File: src/rtl/uart_rx_pkg.sv
// rtl/uart_rx_pkg.sv - shared widths, legal prescales and helpers for the UART receiver
//
// Purpose: common constants and small functions used by the RX sampler slice.
// Contents: PRESCALE_W, BITCNT_W, PRESC_8/16/32, FRAME_BITS_NO_PARITY/PARITY,
//           legal_prescale() and majority3().
package uart_rx_pkg;

  localparam int PRESCALE_W = 6;
  localparam int BITCNT_W   = 4;

  localparam logic [PRESCALE_W-1:0] PRESC_8  = 6'd8;
  localparam logic [PRESCALE_W-1:0] PRESC_16 = 6'd16;
  localparam logic [PRESCALE_W-1:0] PRESC_32 = 6'd32;

  localparam int FRAME_BITS_NO_PARITY = 10;
  localparam int FRAME_BITS_PARITY    = 11;

  // Anything other than 16 or 32 runs at 8x oversampling.
  function automatic logic [PRESCALE_W-1:0] legal_prescale(input logic [PRESCALE_W-1:0] p);
    case (p)
      PRESC_16: return PRESC_16;
      PRESC_32: return PRESC_32;
      default:  return PRESC_8;
    endcase
  endfunction

  function automatic logic majority3(input logic [2:0] s);
    return (s[0] & s[1]) | (s[0] & s[2]) | (s[1] & s[2]);
  endfunction

endpackage

File: src/rtl/uart_rx_sampler_if.sv
// rtl/uart_rx_sampler_if.sv - signal bundle between RX control FSM and sampler
//
// Purpose: groups the sampler's line, control and result signals.
// Signals: S_Data (serial line), Prescale, count_EN, S_EN  (FSM/pin -> sampler)
//          edge_count, bit_count, sampled, sampled_bit     (sampler -> FSM)
// Modports: master = FSM side, slave = sampler side.
interface uart_rx_sampler_if;
  import uart_rx_pkg::*;

  logic                  S_Data;
  logic [PRESCALE_W-1:0] Prescale;
  logic                  count_EN;
  logic                  S_EN;
  logic [PRESCALE_W-1:0] edge_count;
  logic [BITCNT_W-1:0]   bit_count;
  logic                  sampled;
  logic                  sampled_bit;

  modport master (
    output S_Data, Prescale, count_EN, S_EN,
    input  edge_count, bit_count, sampled, sampled_bit
  );

  modport slave (
    input  S_Data, Prescale, count_EN, S_EN,
    output edge_count, bit_count, sampled, sampled_bit
  );

endinterface

File: src/rtl/uart_rx_edge_bit_counter.sv
// rtl/uart_rx_edge_bit_counter.sv - prescale latch plus oversampling edge and bit counters
//
// Purpose: tracks position within a bit (edge_count) and completed bit periods (bit_count).
// Ports: CLK, Reset (async, active-high), count_EN (enable; low clears counters),
//        Prescale (raw ratio), prescale_eff (ratio in force this cycle),
//        edge_count (0..P-1), bit_count.
module uart_rx_edge_bit_counter
  import uart_rx_pkg::*;
(
  input  logic                  CLK,
  input  logic                  Reset,
  input  logic                  count_EN,
  input  logic [PRESCALE_W-1:0] Prescale,
  output logic [PRESCALE_W-1:0] prescale_eff,
  output logic [PRESCALE_W-1:0] edge_count,
  output logic [BITCNT_W-1:0]   bit_count
);

  logic                  count_en_q;
  logic [PRESCALE_W-1:0] prescale_q;
  logic                  frame_start;
  logic                  bit_end;

  // On the first enabled cycle the latch is still being written, so use the
  // incoming (legalised) value directly; afterwards the frame-long copy.
  assign frame_start  = count_EN & ~count_en_q;
  assign prescale_eff = frame_start ? legal_prescale(Prescale) : prescale_q;
  assign bit_end      = (edge_count == prescale_eff - 6'd1);

  always_ff @(posedge CLK or posedge Reset) begin
    if (Reset) begin
      count_en_q <= 1'b0;
      prescale_q <= PRESC_8;
      edge_count <= '0;
      bit_count  <= '0;
    end else begin
      count_en_q <= count_EN;
      if (frame_start)
        prescale_q <= legal_prescale(Prescale);
      if (!count_EN) begin
        edge_count <= '0;
        bit_count  <= '0;
      end else if (bit_end) begin
        edge_count <= '0;
        bit_count  <= bit_count + 1'b1;
      end else begin
        edge_count <= edge_count + 1'b1;
      end
    end
  end

endmodule

File: src/rtl/uart_rx_sampler.sv
// rtl/uart_rx_sampler.sv - UART RX timing front end: counters, 3-point mid-bit capture, majority vote
//
// Purpose: captures S_Data at edge_count P/2-1, P/2, P/2+1 and emits the voted bit with a
//          one-cycle `sampled` strobe in the following cycle.
// Ports: CLK, Reset (async, active-high), rx (uart_rx_sampler_if.slave).
// Option: RX_SYNC_EN - when defined, S_Data goes through a 2-flop synchronizer (reset 1).
module uart_rx_sampler
  import uart_rx_pkg::*;
(
  input logic             CLK,
  input logic             Reset,
  uart_rx_sampler_if.slave rx
);

  logic                  din;
  logic [PRESCALE_W-1:0] prescale_eff;
  logic [PRESCALE_W-1:0] edge_count;
  logic [BITCNT_W-1:0]   bit_count;
  logic [PRESCALE_W-1:0] mid;
  logic                  at_s0, at_s1, at_s2;
  logic [2:0]            votes;
  logic [1:0]            stage;
  logic                  sampled_q;
  logic                  sampled_bit_q;

`ifdef RX_SYNC_EN
  logic [1:0] sync_q;

  always_ff @(posedge CLK or posedge Reset) begin
    if (Reset) sync_q <= 2'b11;
    else       sync_q <= {sync_q[0], rx.S_Data};
  end

  assign din = sync_q[1];
`else
  assign din = rx.S_Data;
`endif

  uart_rx_edge_bit_counter u_counter (
    .CLK          (CLK),
    .Reset        (Reset),
    .count_EN     (rx.count_EN),
    .Prescale     (rx.Prescale),
    .prescale_eff (prescale_eff),
    .edge_count   (edge_count),
    .bit_count    (bit_count)
  );

  assign mid   = prescale_eff >> 1;
  assign at_s0 = (edge_count == mid - 6'd1);
  assign at_s1 = (edge_count == mid);
  assign at_s2 = (edge_count == mid + 6'd1);

  // stage counts consecutive enabled captures within the current bit; the vote
  // is only issued when all three happened, so an S_EN gap suppresses the strobe.
  // The third sample is voted straight from din so the strobe lands one cycle
  // after the last capture.
  always_ff @(posedge CLK or posedge Reset) begin
    if (Reset) begin
      votes         <= 3'b111;
      stage         <= 2'd0;
      sampled_q     <= 1'b0;
      sampled_bit_q <= 1'b1;
    end else begin
      sampled_q <= 1'b0;
      if (!rx.S_EN) begin
        stage <= 2'd0;
      end else if (at_s0) begin
        votes[0] <= din;
        stage    <= 2'd1;
      end else if (at_s1) begin
        votes[1] <= din;
        stage    <= (stage == 2'd1) ? 2'd2 : 2'd0;
      end else if (at_s2) begin
        votes[2] <= din;
        stage    <= 2'd0;
        if (stage == 2'd2) begin
          sampled_q     <= 1'b1;
          sampled_bit_q <= majority3({din, votes[1], votes[0]});
        end
      end
    end
  end

  assign rx.edge_count  = edge_count;
  assign rx.bit_count   = bit_count;
  assign rx.sampled     = sampled_q;
  assign rx.sampled_bit = sampled_bit_q;

endmodule

File: src/flat_wrapper.sv
// flat-port wrapper written by rule: the top's interface ports become plain ports
module uart_rx_sampler_flat import uart_rx_pkg::*;
  (CLK, Reset, rx_S_Data, rx_Prescale, rx_count_EN, rx_S_EN, rx_edge_count, rx_bit_count, rx_sampled, rx_sampled_bit);
  uart_rx_sampler_if rx_i ();
  input logic CLK;
  input logic Reset;
  input wire logic [$bits(rx_i.S_Data)-1:0] rx_S_Data;
  input wire logic [$bits(rx_i.Prescale)-1:0] rx_Prescale;
  input wire logic [$bits(rx_i.count_EN)-1:0] rx_count_EN;
  input wire logic [$bits(rx_i.S_EN)-1:0] rx_S_EN;
  output wire logic [$bits(rx_i.edge_count)-1:0] rx_edge_count;
  output wire logic [$bits(rx_i.bit_count)-1:0] rx_bit_count;
  output wire logic [$bits(rx_i.sampled)-1:0] rx_sampled;
  output wire logic [$bits(rx_i.sampled_bit)-1:0] rx_sampled_bit;
  assign rx_i.S_Data = rx_S_Data;
  assign rx_i.Prescale = rx_Prescale;
  assign rx_i.count_EN = rx_count_EN;
  assign rx_i.S_EN = rx_S_EN;
  assign rx_edge_count = rx_i.edge_count;
  assign rx_bit_count = rx_i.bit_count;
  assign rx_sampled = rx_i.sampled;
  assign rx_sampled_bit = rx_i.sampled_bit;
  uart_rx_sampler u_core (.CLK(CLK), .Reset(Reset), .rx(rx_i));
endmodule
File: config.mk
export PLATFORM = ihp-sg13g2
export DESIGN_NAME = uart_rx_sampler_flat
export DESIGN_NICKNAME = d
export VERILOG_FILES = /design/src/rtl/uart_rx_pkg.sv /design/src/rtl/uart_rx_sampler_if.sv /design/src/rtl/uart_rx_edge_bit_counter.sv /design/src/rtl/uart_rx_sampler.sv /design/src/flat_wrapper.sv
export SDC_FILE = /design/constraint.sdc
export NUM_CORES = 1
export LEC_CHECK = 0
export BUFFER_PORTS_ARGS = -buffer_cell sg13g2_buf_2
export CAP_MARGIN = 30
export CORE_MARGIN = 35
export CORE_UTILIZATION = 55
export DETAILED_ROUTE_END_ITERATION = 10
export PLACE_DENSITY_LB_ADDON = 0.3
export SKIP_CTS_REPAIR_TIMING = 1
export SKIP_LAST_GASP = 1
export SLEW_MARGIN = 25
export SYNTH_ARGS = -nofsm -noshare
export SYNTH_HDL_FRONTEND = slang
export SYNTH_SLANG_ARGS = --single-unit
File: constraint.sdc
create_clock -name CLK -period 1.8 [get_ports CLK]
set_input_delay 0.09 -clock CLK [delete_from_list [all_inputs] [get_ports CLK]]
set_output_delay 0.09 -clock CLK [all_outputs]
set_load 0.01 [all_outputs]
==> metrics.cfg, run 1 <==
[yosys]
synth_top_area_share_pct = 37.0
synth_seq_area_share_pct = 37.0
synth.distinct_cells = 35
avgSynthCellArea_sq_um = 14.7
ys_warn_count = 1
synth_area_leader_cell = dfrbpq_1
syn_area_sq_mm = 0.00305
synth_cells = 207
ys_seq_elements = 23
ys_top_cells_by_area = dfrbpq_1 (37%), mux2_1 (5.4%), xnor2_1 (5.2%)
syn-num-nets = 218

[floorplanning]
pin_count = 23
coreArea_sq_mm = 0.00503
rows = 18
fp.dieH_um = 144
die_area_sq_mm = 0.0209
nWellTaps = 0
initial_core_util_pct = 60.6
die_x_um = 144

[timing]
max_freq_mhz = 614
fin_skew_ns = 0.00703
tightest_slew_ns = 0.257
drv_fanout = 0
finalCritPeriodShare_pct = 90.5
fin_crit_ns = 1.63
hold_slack_ns = 0.0335
layout_setup_ws_ns = 0.171
hold_viol = 0
tns_ns = 0
drv_slew = 0
slew_headroom_pct = 89.7
setup_viol = 0
rsz0062_at_grt = no

[final_layout]
stdcell_count = 244
seqCellArea_sq_mm = 0.00113
multi_input_area_sq_mm = 0.00173
drive_gt1_share_pct = 17.2
fillers = 249
fin_util_pct = 67.1
area_growth_pct = 10.7
final_nets = 256
n_antenna_cell = 0
fin_area_sq_mm = 0.00337

[grt]
grt_usage_pct = 4.14
grt_pass1_wl_um = 10300
overflow = 0
grt_max_degree = 9
first_global_vias = 1617
antenna_found_initial = 0

[run_status]
status = finished clean

[clocking]
cts-root-buf = buf_4
cts_tree = done
cts.reportedPaths.clkPinSlew_ns = 0.04
clk_latency_ns = 0.19
clk_path_buf_depth = 2
cts_num_sinks = 23
htreeDepth = 2
cts_buffers = 5

[route]
route.metal4.wl_um = 271
wl_per_cell_um = 26.2
top_layer_used = Metal4
first_pass_iters = 4
viasPerCell = 6.82
wl_metal3_um = 2430
drt_iter0_markers = 173
antenna_left = 0
num_vias = 1665
wl_metal2_um = 3690
drc = 0
drt-total-wl_um = 6390

[pwr]
p_per_area_mw_per_mm2 = 316
p_total_mw = 1.06
p_leak_nw = 122
peakVddDrop_v = 0.00236

[critical_path]
arrival_ns = 1.70
r2r-start = u_core.u_counter.count_en_q
crit_top_cell = buf_2
rrSetupSlack_ns = 0.17
crit_path_end_kind = flip-flop
cp_cell_sequence = nand2b_2 > buf_1 > nand2_2 > a21oi_2 > xnor2_1 > a221oi_1 > buf_2 > buf_2 > nor4_1 > mux2_1
r2r_cells = 10
crit_type = flip-flop to flip-flop
r2r-end = u_core.u_counter.bit_count[3]
critPathSlowestCell = dfrbpq_1
cpPeakStageDelay_ns = 0.19
worstSetupStartpointType = flip-flop
cp_max_fo = 6
cp.required_ns = 1.87

[place]
dp_cells = 233
gp_congestion = 0.496
dp_slack_ns = 0.0619
io_buffers = 22
post_dp_cell_area_sq_mm = 0.00324
hpwl_um = 5130

[min_path]
min_path_type = input port to flip-flop
min_delay_worst_endpoint = u_core.u_counter.count_en_q
hold_depth = 1
hp-start = rx_count_EN

[flow_run]
maxCapViolCount = 0

==> layout by cell type, fill, tap and decap left out, drive strengths merged <==
master / Yosys / routed
dfrbpq: 23 / 23
and4: 3 / 3
nand2b: 2 / 2
nor2: 21 / 21
nand3: 6 / 6
o21ai: 8 / 8
a21o: 5 / 5
inv: 17 / 18
nand3b: 6 / 6
buf: 9 / 45
or4: 1 / 1
nor4: 8 / 8
nor2b: 7 / 7
xnor2: 11 / 11
a221oi: 6 / 6
a21oi: 12 / 12
and3: 3 / 3
nand4: 9 / 9
or2: 2 / 2
a22oi: 6 / 6
nand2: 10 / 10
xor2: 2 / 2
nor3: 8 / 8
and2: 11 / 11
or3: 2 / 2
mux2: 9 / 9
==> kinds of logic after synthesis <==
kind of cell | Yosys count | share of synthesized area (%)
mux | 9 | 5.36
xor+xnor | 13 | 6.19
flops | 23 | 37.0
simple gates | 99 | 31.7
compound gates | 37 | 13.2
buf+inv | 26 | 6.49
==> state kept, by name (all words and copies together), names as in the netlist <==
name / count
u_core.u_counter.prescale_q: 6
u_core.rx.sampled_bit: 1
u_core.stage: 2
u_core.rx.sampled: 1
u_core.votes: 2
u_core.u_counter.bit_count: 4
u_core.u_counter.edge_count: 6
u_core.u_counter.count_en_q: 1
==> cell type report <==
| class | instances | share of cell area (%) |
|---|---|---|
| Timing Repair Buffer | 40 | 10.2 |
| Inverter | 17 | 2.74 |
| Clock buffer | 5 | 2.15 |
| Sequential cell | 23 | 33.4 |
| Multi-Input combinational cell | 158 | 51.3 |
| Clock inverter | 1 | 0.161 |
==> worst max-delay path: cells and delay by family, from the launching register on <==
family          cells  cell delay (ns)
buf+inv             3             0.36
simple gates        3             0.43
mux                 1             0.19
flops               1             0.19
compound gates      2             0.22
xor+xnor            1             0.12
==> how the worst max path moves through the flow <==
stage | from | end | slack [ns] | depth (start not counted)
2_1_floorplan | u_core.u_counter.edge_count[2] | u_core.u_counter.bit_count[3] | 0.35 | 8
3_3_place_gp | u_core.u_counter.count_en_q | u_core.u_counter.edge_count[5] | 0.13 | 8
3_5_place_dp | u_core.u_counter.count_en_q | u_core.u_counter.edge_count[1] | 0.06 | 8
4_1_cts | u_core.u_counter.count_en_q | u_core.u_counter.edge_count[1] | 0.04 | 8
5_1_grt | u_core.u_counter.count_en_q | u_core.u_counter.bit_count[3] | 0.07 | 9
6_report | u_core.u_counter.count_en_q | u_core.u_counter.bit_count[3] | 0.17 | 10
==> report_power, final <==
group / internal [mW] / total, mW / switching [mW]
registers: 0.723 / 0.738 / 0.0151
logic: 0.0475 / 0.108 / 0.0603
clock network: 0.104 / 0.219 / 0.114
total: 0.875 / 1.06 / 0.190
==> per-layer routing <==
layer | track usage, % | up-vias
Metal4 | 0.0622 | 0
Metal3 | 5.84 | 68
Metal2 | 11.2 | 767
Metal1 | - | 830
Metal5 | 0 | -
==> Yosys cell counts <==
library cell,n
nand2b_1,2
a221oi_1,6
nor2b_2,1
or4_2,1
buf_4,3
or2_2,1
nand3_1,6
buf_8,1
nand3b_1,6
xnor2_1,11
nor3_1,8
dfrbpq_1,23
or3_1,1
a22oi_1,6
nand2_1,10
nor2b_1,6
a21o_1,5
o21ai_1,8
nor2_1,21
or2_1,1
a21oi_1,11
a21oi_2,1
and4_2,1
and3_1,3
nor4_1,6
nor4_2,2
and2_1,11
and4_1,2
or3_2,1
xor2_1,2
buf_2,1
nand4_1,9
mux2_1,9
inv_1,17
buf_1,4
No activity file was read; power rests on OpenSTA's default activity.
==> run 2: changes to the inputs <==
CORE_ASPECT_RATIO = 1.1   (was unset)
==> metrics.cfg, run 2 (synthesis results as in run 1) <==
[grt]
overflow = 0
grt_pass1_wl_um = 9640
grt_max_degree = 9
first_global_vias = 1510
antenna_found_initial = 0
grt_usage_pct = 3.99

[final_layout]
fin_area_sq_mm = 0.00334
final_nets = 254
top_regs = u_core.u_counter.edge_count x6, u_core.u_counter.prescale_q x6, u_core.u_counter.bit_count x4
n_antenna_cell = 0
drive_gt1_share_pct = 14.9
final_cell_mix = buf_2 (23), dfrbpq_1 (23), nor2_1 (21)
area_growth_pct = 9.53

[place]
post_dp_cell_area_sq_mm = 0.00326
gp_congestion = 0.478
hpwl_um = 5150
io_buffers = 22

[floorplanning]
fp.dieH_um = 148
die_area_sq_mm = 0.0209
pin_count = 23
nWellTaps = 0
rows = 19
die_x_um = 141
initial_core_util_pct = 60.1
coreArea_sq_mm = 0.00507

[min_path]
min_path_type = input port to flip-flop
hp-start = rx_count_EN

[critical_path]
crit_type = flip-flop to flip-flop
cp_cell_sequence = nand2b_1 > buf_2 > nand2_1 > nand3_1 > a21o_1 > a221oi_1 > nand3_1 > mux2_1
crit_path_end_kind = flip-flop
cp.required_ns = 1.87
cp_max_fo = 8
critPathBufInv = 1
crit_top_cell = nand3_1
r2r-start = u_core.u_counter.count_en_q
critPathSlowestCell = a221oi_1
arrival_ns = 1.73
cpPeakStageDelay_ns = 0.24
worstSetupStartpointType = flip-flop
crit_family = simple AND/OR/NAND/NOR gates
startpoint = u_core.u_counter.count_en_q

[route]
num_vias = 1603
drc = 0
viasPerCell = 6.62
drt-total-wl_um = 6190
drt_iter0_markers = 92
first_pass_iters = 4
wl_per_cell_um = 25.6
antenna_left = 0

[clocking]
cts_num_sinks = 23
clk_path_buf_depth = 2
cts_buffers = 5
cts_tree = done
clk_latency_ns = 0.19
htreeDepth = 2
cts.reportedPaths.clkPinSlew_ns = 0.04
cts-root-buf = buf_4

[timing]
finalCritPeriodShare_pct = 92.5
tns_ns = 0
fin_skew_ns = 0.00558
slew_headroom_pct = 85.7
drv_slew = 0
drv_fanout = 0
setup_viol = 0
rsz0062_at_grt = no
tightest_slew_ns = 0.359
fin_crit_ns = 1.67
hold_viol = 0
max_freq_mhz = 601

[flow_run]
maxCapViolCount = 0

[pwr]
p_leak_nw = 125
p_per_area_mw_per_mm2 = 316
peakVddDrop_v = 0.00132

[run_status]
status = finished clean

-- run 2: area by class of cell --
type	count	area, sq um
sequential	23	1130
clock inverter	1	5.44
timing repair buffer	38	318
clock buffer	5	72.6
inverter	17	92.5
multi-input combinational	158	1720
fill	250	1730
-- run 2: layer usage --
metal | track usage, % | wire length, um | vias to the layer above
Metal5 | 0 | 3 | -
Metal4 | 0 | 315 | 4
Metal3 | 5.75 | 2350 | 70
Metal2 | 10.7 | 3520 | 708
Metal1 | - | - | 821
-- run 2: path summary, 6_finish.rpt --
path	cells after the start	slack, ns	to
min in group asynchronous	2	0.21	u_core.u_counter.bit_count[1]
max in group asynchronous	3	1.26	u_core.u_counter.count_en_q
worst max-delay path	8	0.13	u_core.votes[0]
worst min register to register	1	0.32	u_core.u_counter.prescale_q[0]
worst min-delay path	1	0.05	u_core.u_counter.count_en_q
worst max register to register	8	0.13	u_core.votes[0]
-- run 2: report_power, final --
group	switching, mW	internal [mW]
registers	0.0140	0.723
clock network	0.109	0.104
logic	0.0594	0.0460
-- run 2: per-stage QoR --
step / setup WS (ns) / power [mW] / utilization [%] / hold WS [ns] / std cells
2_1_floorplan: 0.349 / 0.814 / - / 0.122 / 207
3_3_place_gp: 0.167 / 0.843 / 64.3 / 0.236 / 236
3_5_place_dp: 0.0996 / 0.851 / 64.3 / 0.243 / 236
4_1_cts: 0.163 / 1.06 / 65.8 / 0.0340 / 242
5_1_grt: 0.00626 / 1.09 / 65.8 / 0.0294 / 242
6_report: 0.135 / 1.06 / 65.8 / 0.0473 / 242
-- run 2: worst register-to-register path: stages (launching register included) --
cell and delay [ns]:
dfrbpq_1 0.19, nand2b_1 0.13, buf_2 0.14, nand2_1 0.11, nand3_1 0.20, a21o_1 0.16
a221oi_1 0.24, nand3_1 0.19, mux2_1 0.17
==> run 3: changes to the inputs <==
RECOVER_POWER = 25   (was unset)
SYNTH_HIERARCHICAL = 1   (was unset)
==> metrics.cfg, run 3 <==
[clocking]
cts_num_sinks = 23
clk_path_buf_depth = 2
cts-root-buf = buf_2
htreeDepth = 2
cts_buffers = 5
cts_tree = done
cts.reportedPaths.clkPinSlew_ns = 0.07
clk_latency_ns = 0.20

[floorplanning]
initial_core_util_pct = 60.4
coreArea_sq_mm = 0.00460
rows = 18
pin_count = 23
die_area_sq_mm = 0.0199
nWellTaps = 0
fp.dieH_um = 145
die_x_um = 138

[critical_path]
r2r_cells = 10
critPathBufInv = 1
worstSetupStartpointType = flip-flop
crit_type = flip-flop to flip-flop
cpPeakStageDelay_ns = 0.22
crit_path_end_kind = flip-flop
rrSetupSlack_ns = 0.03
crit_family = simple AND/OR/NAND/NOR gates
r2r-start = u_core/u_counter/count_en_q
cp_cell_sequence = nand2b_2 > nor4_2 > nand2b_2 > buf_1 > xor2_1 > nor2_1 > a221oi_1 > nor3_2 > nor4_2 > a21o_1
r2r-end = u_core/stage[1]
critPathSlowestCell = a221oi_1
cp_max_fo = 7
arrival_ns = 1.85
cp.required_ns = 1.88

[timing]
slew_headroom_pct = 85.2
fin_skew_ns = 0.0113
hold_viol = 0
layout_setup_ws_ns = 0.0334
rsz0062_at_grt = yes
finalCritPeriodShare_pct = 98.1
tightest_slew_ns = 0.370
setup_viol = 0
drv_slew = 0
max_freq_mhz = 566
fin_crit_ns = 1.77
drv_fanout = 0

[pwr]
swShare_pct = 18.2
pwr-share-comb_pct = 11.6
clkPwrFrac_pct = 15.9
peakVddDrop_v = 0.00208
p_leak_nw = 96.7
pwr-share-seq_pct = 72.5
p_per_area_mw_per_mm2 = 309
internal_power_mw = 0.836
power.switching_mw = 0.186

[final_layout]
final_cell_mix = buf_1 (32), buf_2 (27), dfrbpq_1 (22)
drive_gt1_share_pct = 18.3
top_regs = u_core/u_counter/edge_count x6, u_core/u_counter/prescale_q x6, u_core/u_counter/bit_count x4
n_antenna_cell = 0
final_nets = 253
fillers = 228
area_growth_pct = 18.6
final_common_cell = buf_1
stdcell_count = 241

[route]
num_vias = 1570
drt_iter0_markers = 116
antenna_left = 0
viasPerCell = 6.51
drc = 0
drt-total-wl_um = 6310
first_pass_iters = 4
wl_per_cell_um = 26.2

[min_path]
min_delay_worst_endpoint = u_core/u_counter/count_en_q
hold_depth = 1
hp-start = rx_count_EN
min_path_type = input port to flip-flop

[yosys]
synth.distinct_cells = 33
synth_seq_area_share_pct = 40.5
syn_area_sq_mm = 0.00278
ys_seq_elements = 23
avgSynthCellArea_sq_um = 15.3
synth_area_leader_cell = dfrbpq_1
synth_top_area_share_pct = 40.5
synth_cells = 182
yosysMostFrequentCell = dfrbpq_1
synth_commonest_cells = dfrbpq_1 (23), nor2_1 (17), inv_1 (14)
ys_top_cells_by_area = dfrbpq_1 (40%), xnor2_1 (5.2%), mux2_1 (4.6%)
syn-num-nets = 193
ys.flop_type = dfrbpq_1
ys_warn_count = 5

[run_status]
status = finished clean

[grt]
antenna_found_initial = 0
overflow = 0
grt_usage_pct = 3.92
first_global_vias = 1412
grt_max_degree = 9
grt_pass1_wl_um = 9180

[place]
io_buffers = 22
dp_cells = 214
hpwl_um = 4720
gp_congestion = 0.495
dp_slack_ns = -0.0936

[flow_run]
maxCapViolCount = 0

run 3: worst max-delay path by stage:
stage	startpoint	end	slack [ns]	depth (start not counted)
floorplan	u_core/u_counter/count_en_q	u_core/rx.sampled_bit	0.18	12
global placement	rx_Prescale[2]	u_core/votes[0]	0.002	12
detailed placement	rx_Prescale[2]	u_core/votes[0]	-0.09	12
CTS	u_core/u_counter/count_en_q	u_core/votes[0]	-0.12	11
global route	u_core/u_counter/count_en_q	u_core/stage[1]	-0.11	10
finish	u_core/u_counter/count_en_q	u_core/stage[1]	0.03	10
run 3: cells by family (layout without fill, tap and decap cells):
family | count (synthesis) | after routing | share of synthesized area (%)
AO/OA/AOI/OAI | 24 | 24 | 9.38
AND/OR/NAND/NOR | 95 | 95 | 33.0
multiplexers | 8 | 8 | 5.28
XOR/XNOR | 16 | 16 | 8.34
buffers and inverters | 16 | 75 | 3.52
flip-flops | 23 | 23 | 40.5
run 3: metal layers:
layer / wire [um] / vias to the layer above / global-route usage [%]
Metal1: - / 776 / -
Metal2: 3620 / 700 / 10.9
Metal3: 2200 / 94 / 5.14
Metal4: 489 / 0 / 0.284
Metal5: 0 / - / 0
run 3: through the flow:
step,power (mW),area [sq um],utilization (%),setup TNS [ns],hold WS [ns]
2_1_floorplan,0.820,2780,-,0,0.122
3_3_place_gp,0.851,3050,66.2,0,0.234
3_5_place_dp,0.859,3050,66.2,-0.138,0.240
4_1_cts,1.01,3100,67.3,-0.188,0.0202
5_1_grt,1.05,3300,71.7,-0.265,0.00111
6_report,1.02,3300,71.7,0,0.0225
run 3: layout make-up:
type,count,area (sq um),area share (%)
Clock buffer,5,45.4,1.37
Sequential cell,23,1130,34.2
Inverter,14,81.6,2.47
Timing Repair Buffer,55,446,13.5
Multi-Input combinational cell,143,1590,48.3
Clock inverter,1,5.44,0.165
run 3: power by group through the flow:
stage	sequential [mW]	clock (mW)	combinational [mW]
final	0.741	0.163	0.118
after global placement	0.752	0	0.0991
after detailed placement	0.754	0	0.105
after CTS	0.741	0.162	0.106
after floorplan	0.751	0	0.0688
after global routing	0.742	0.184	0.128
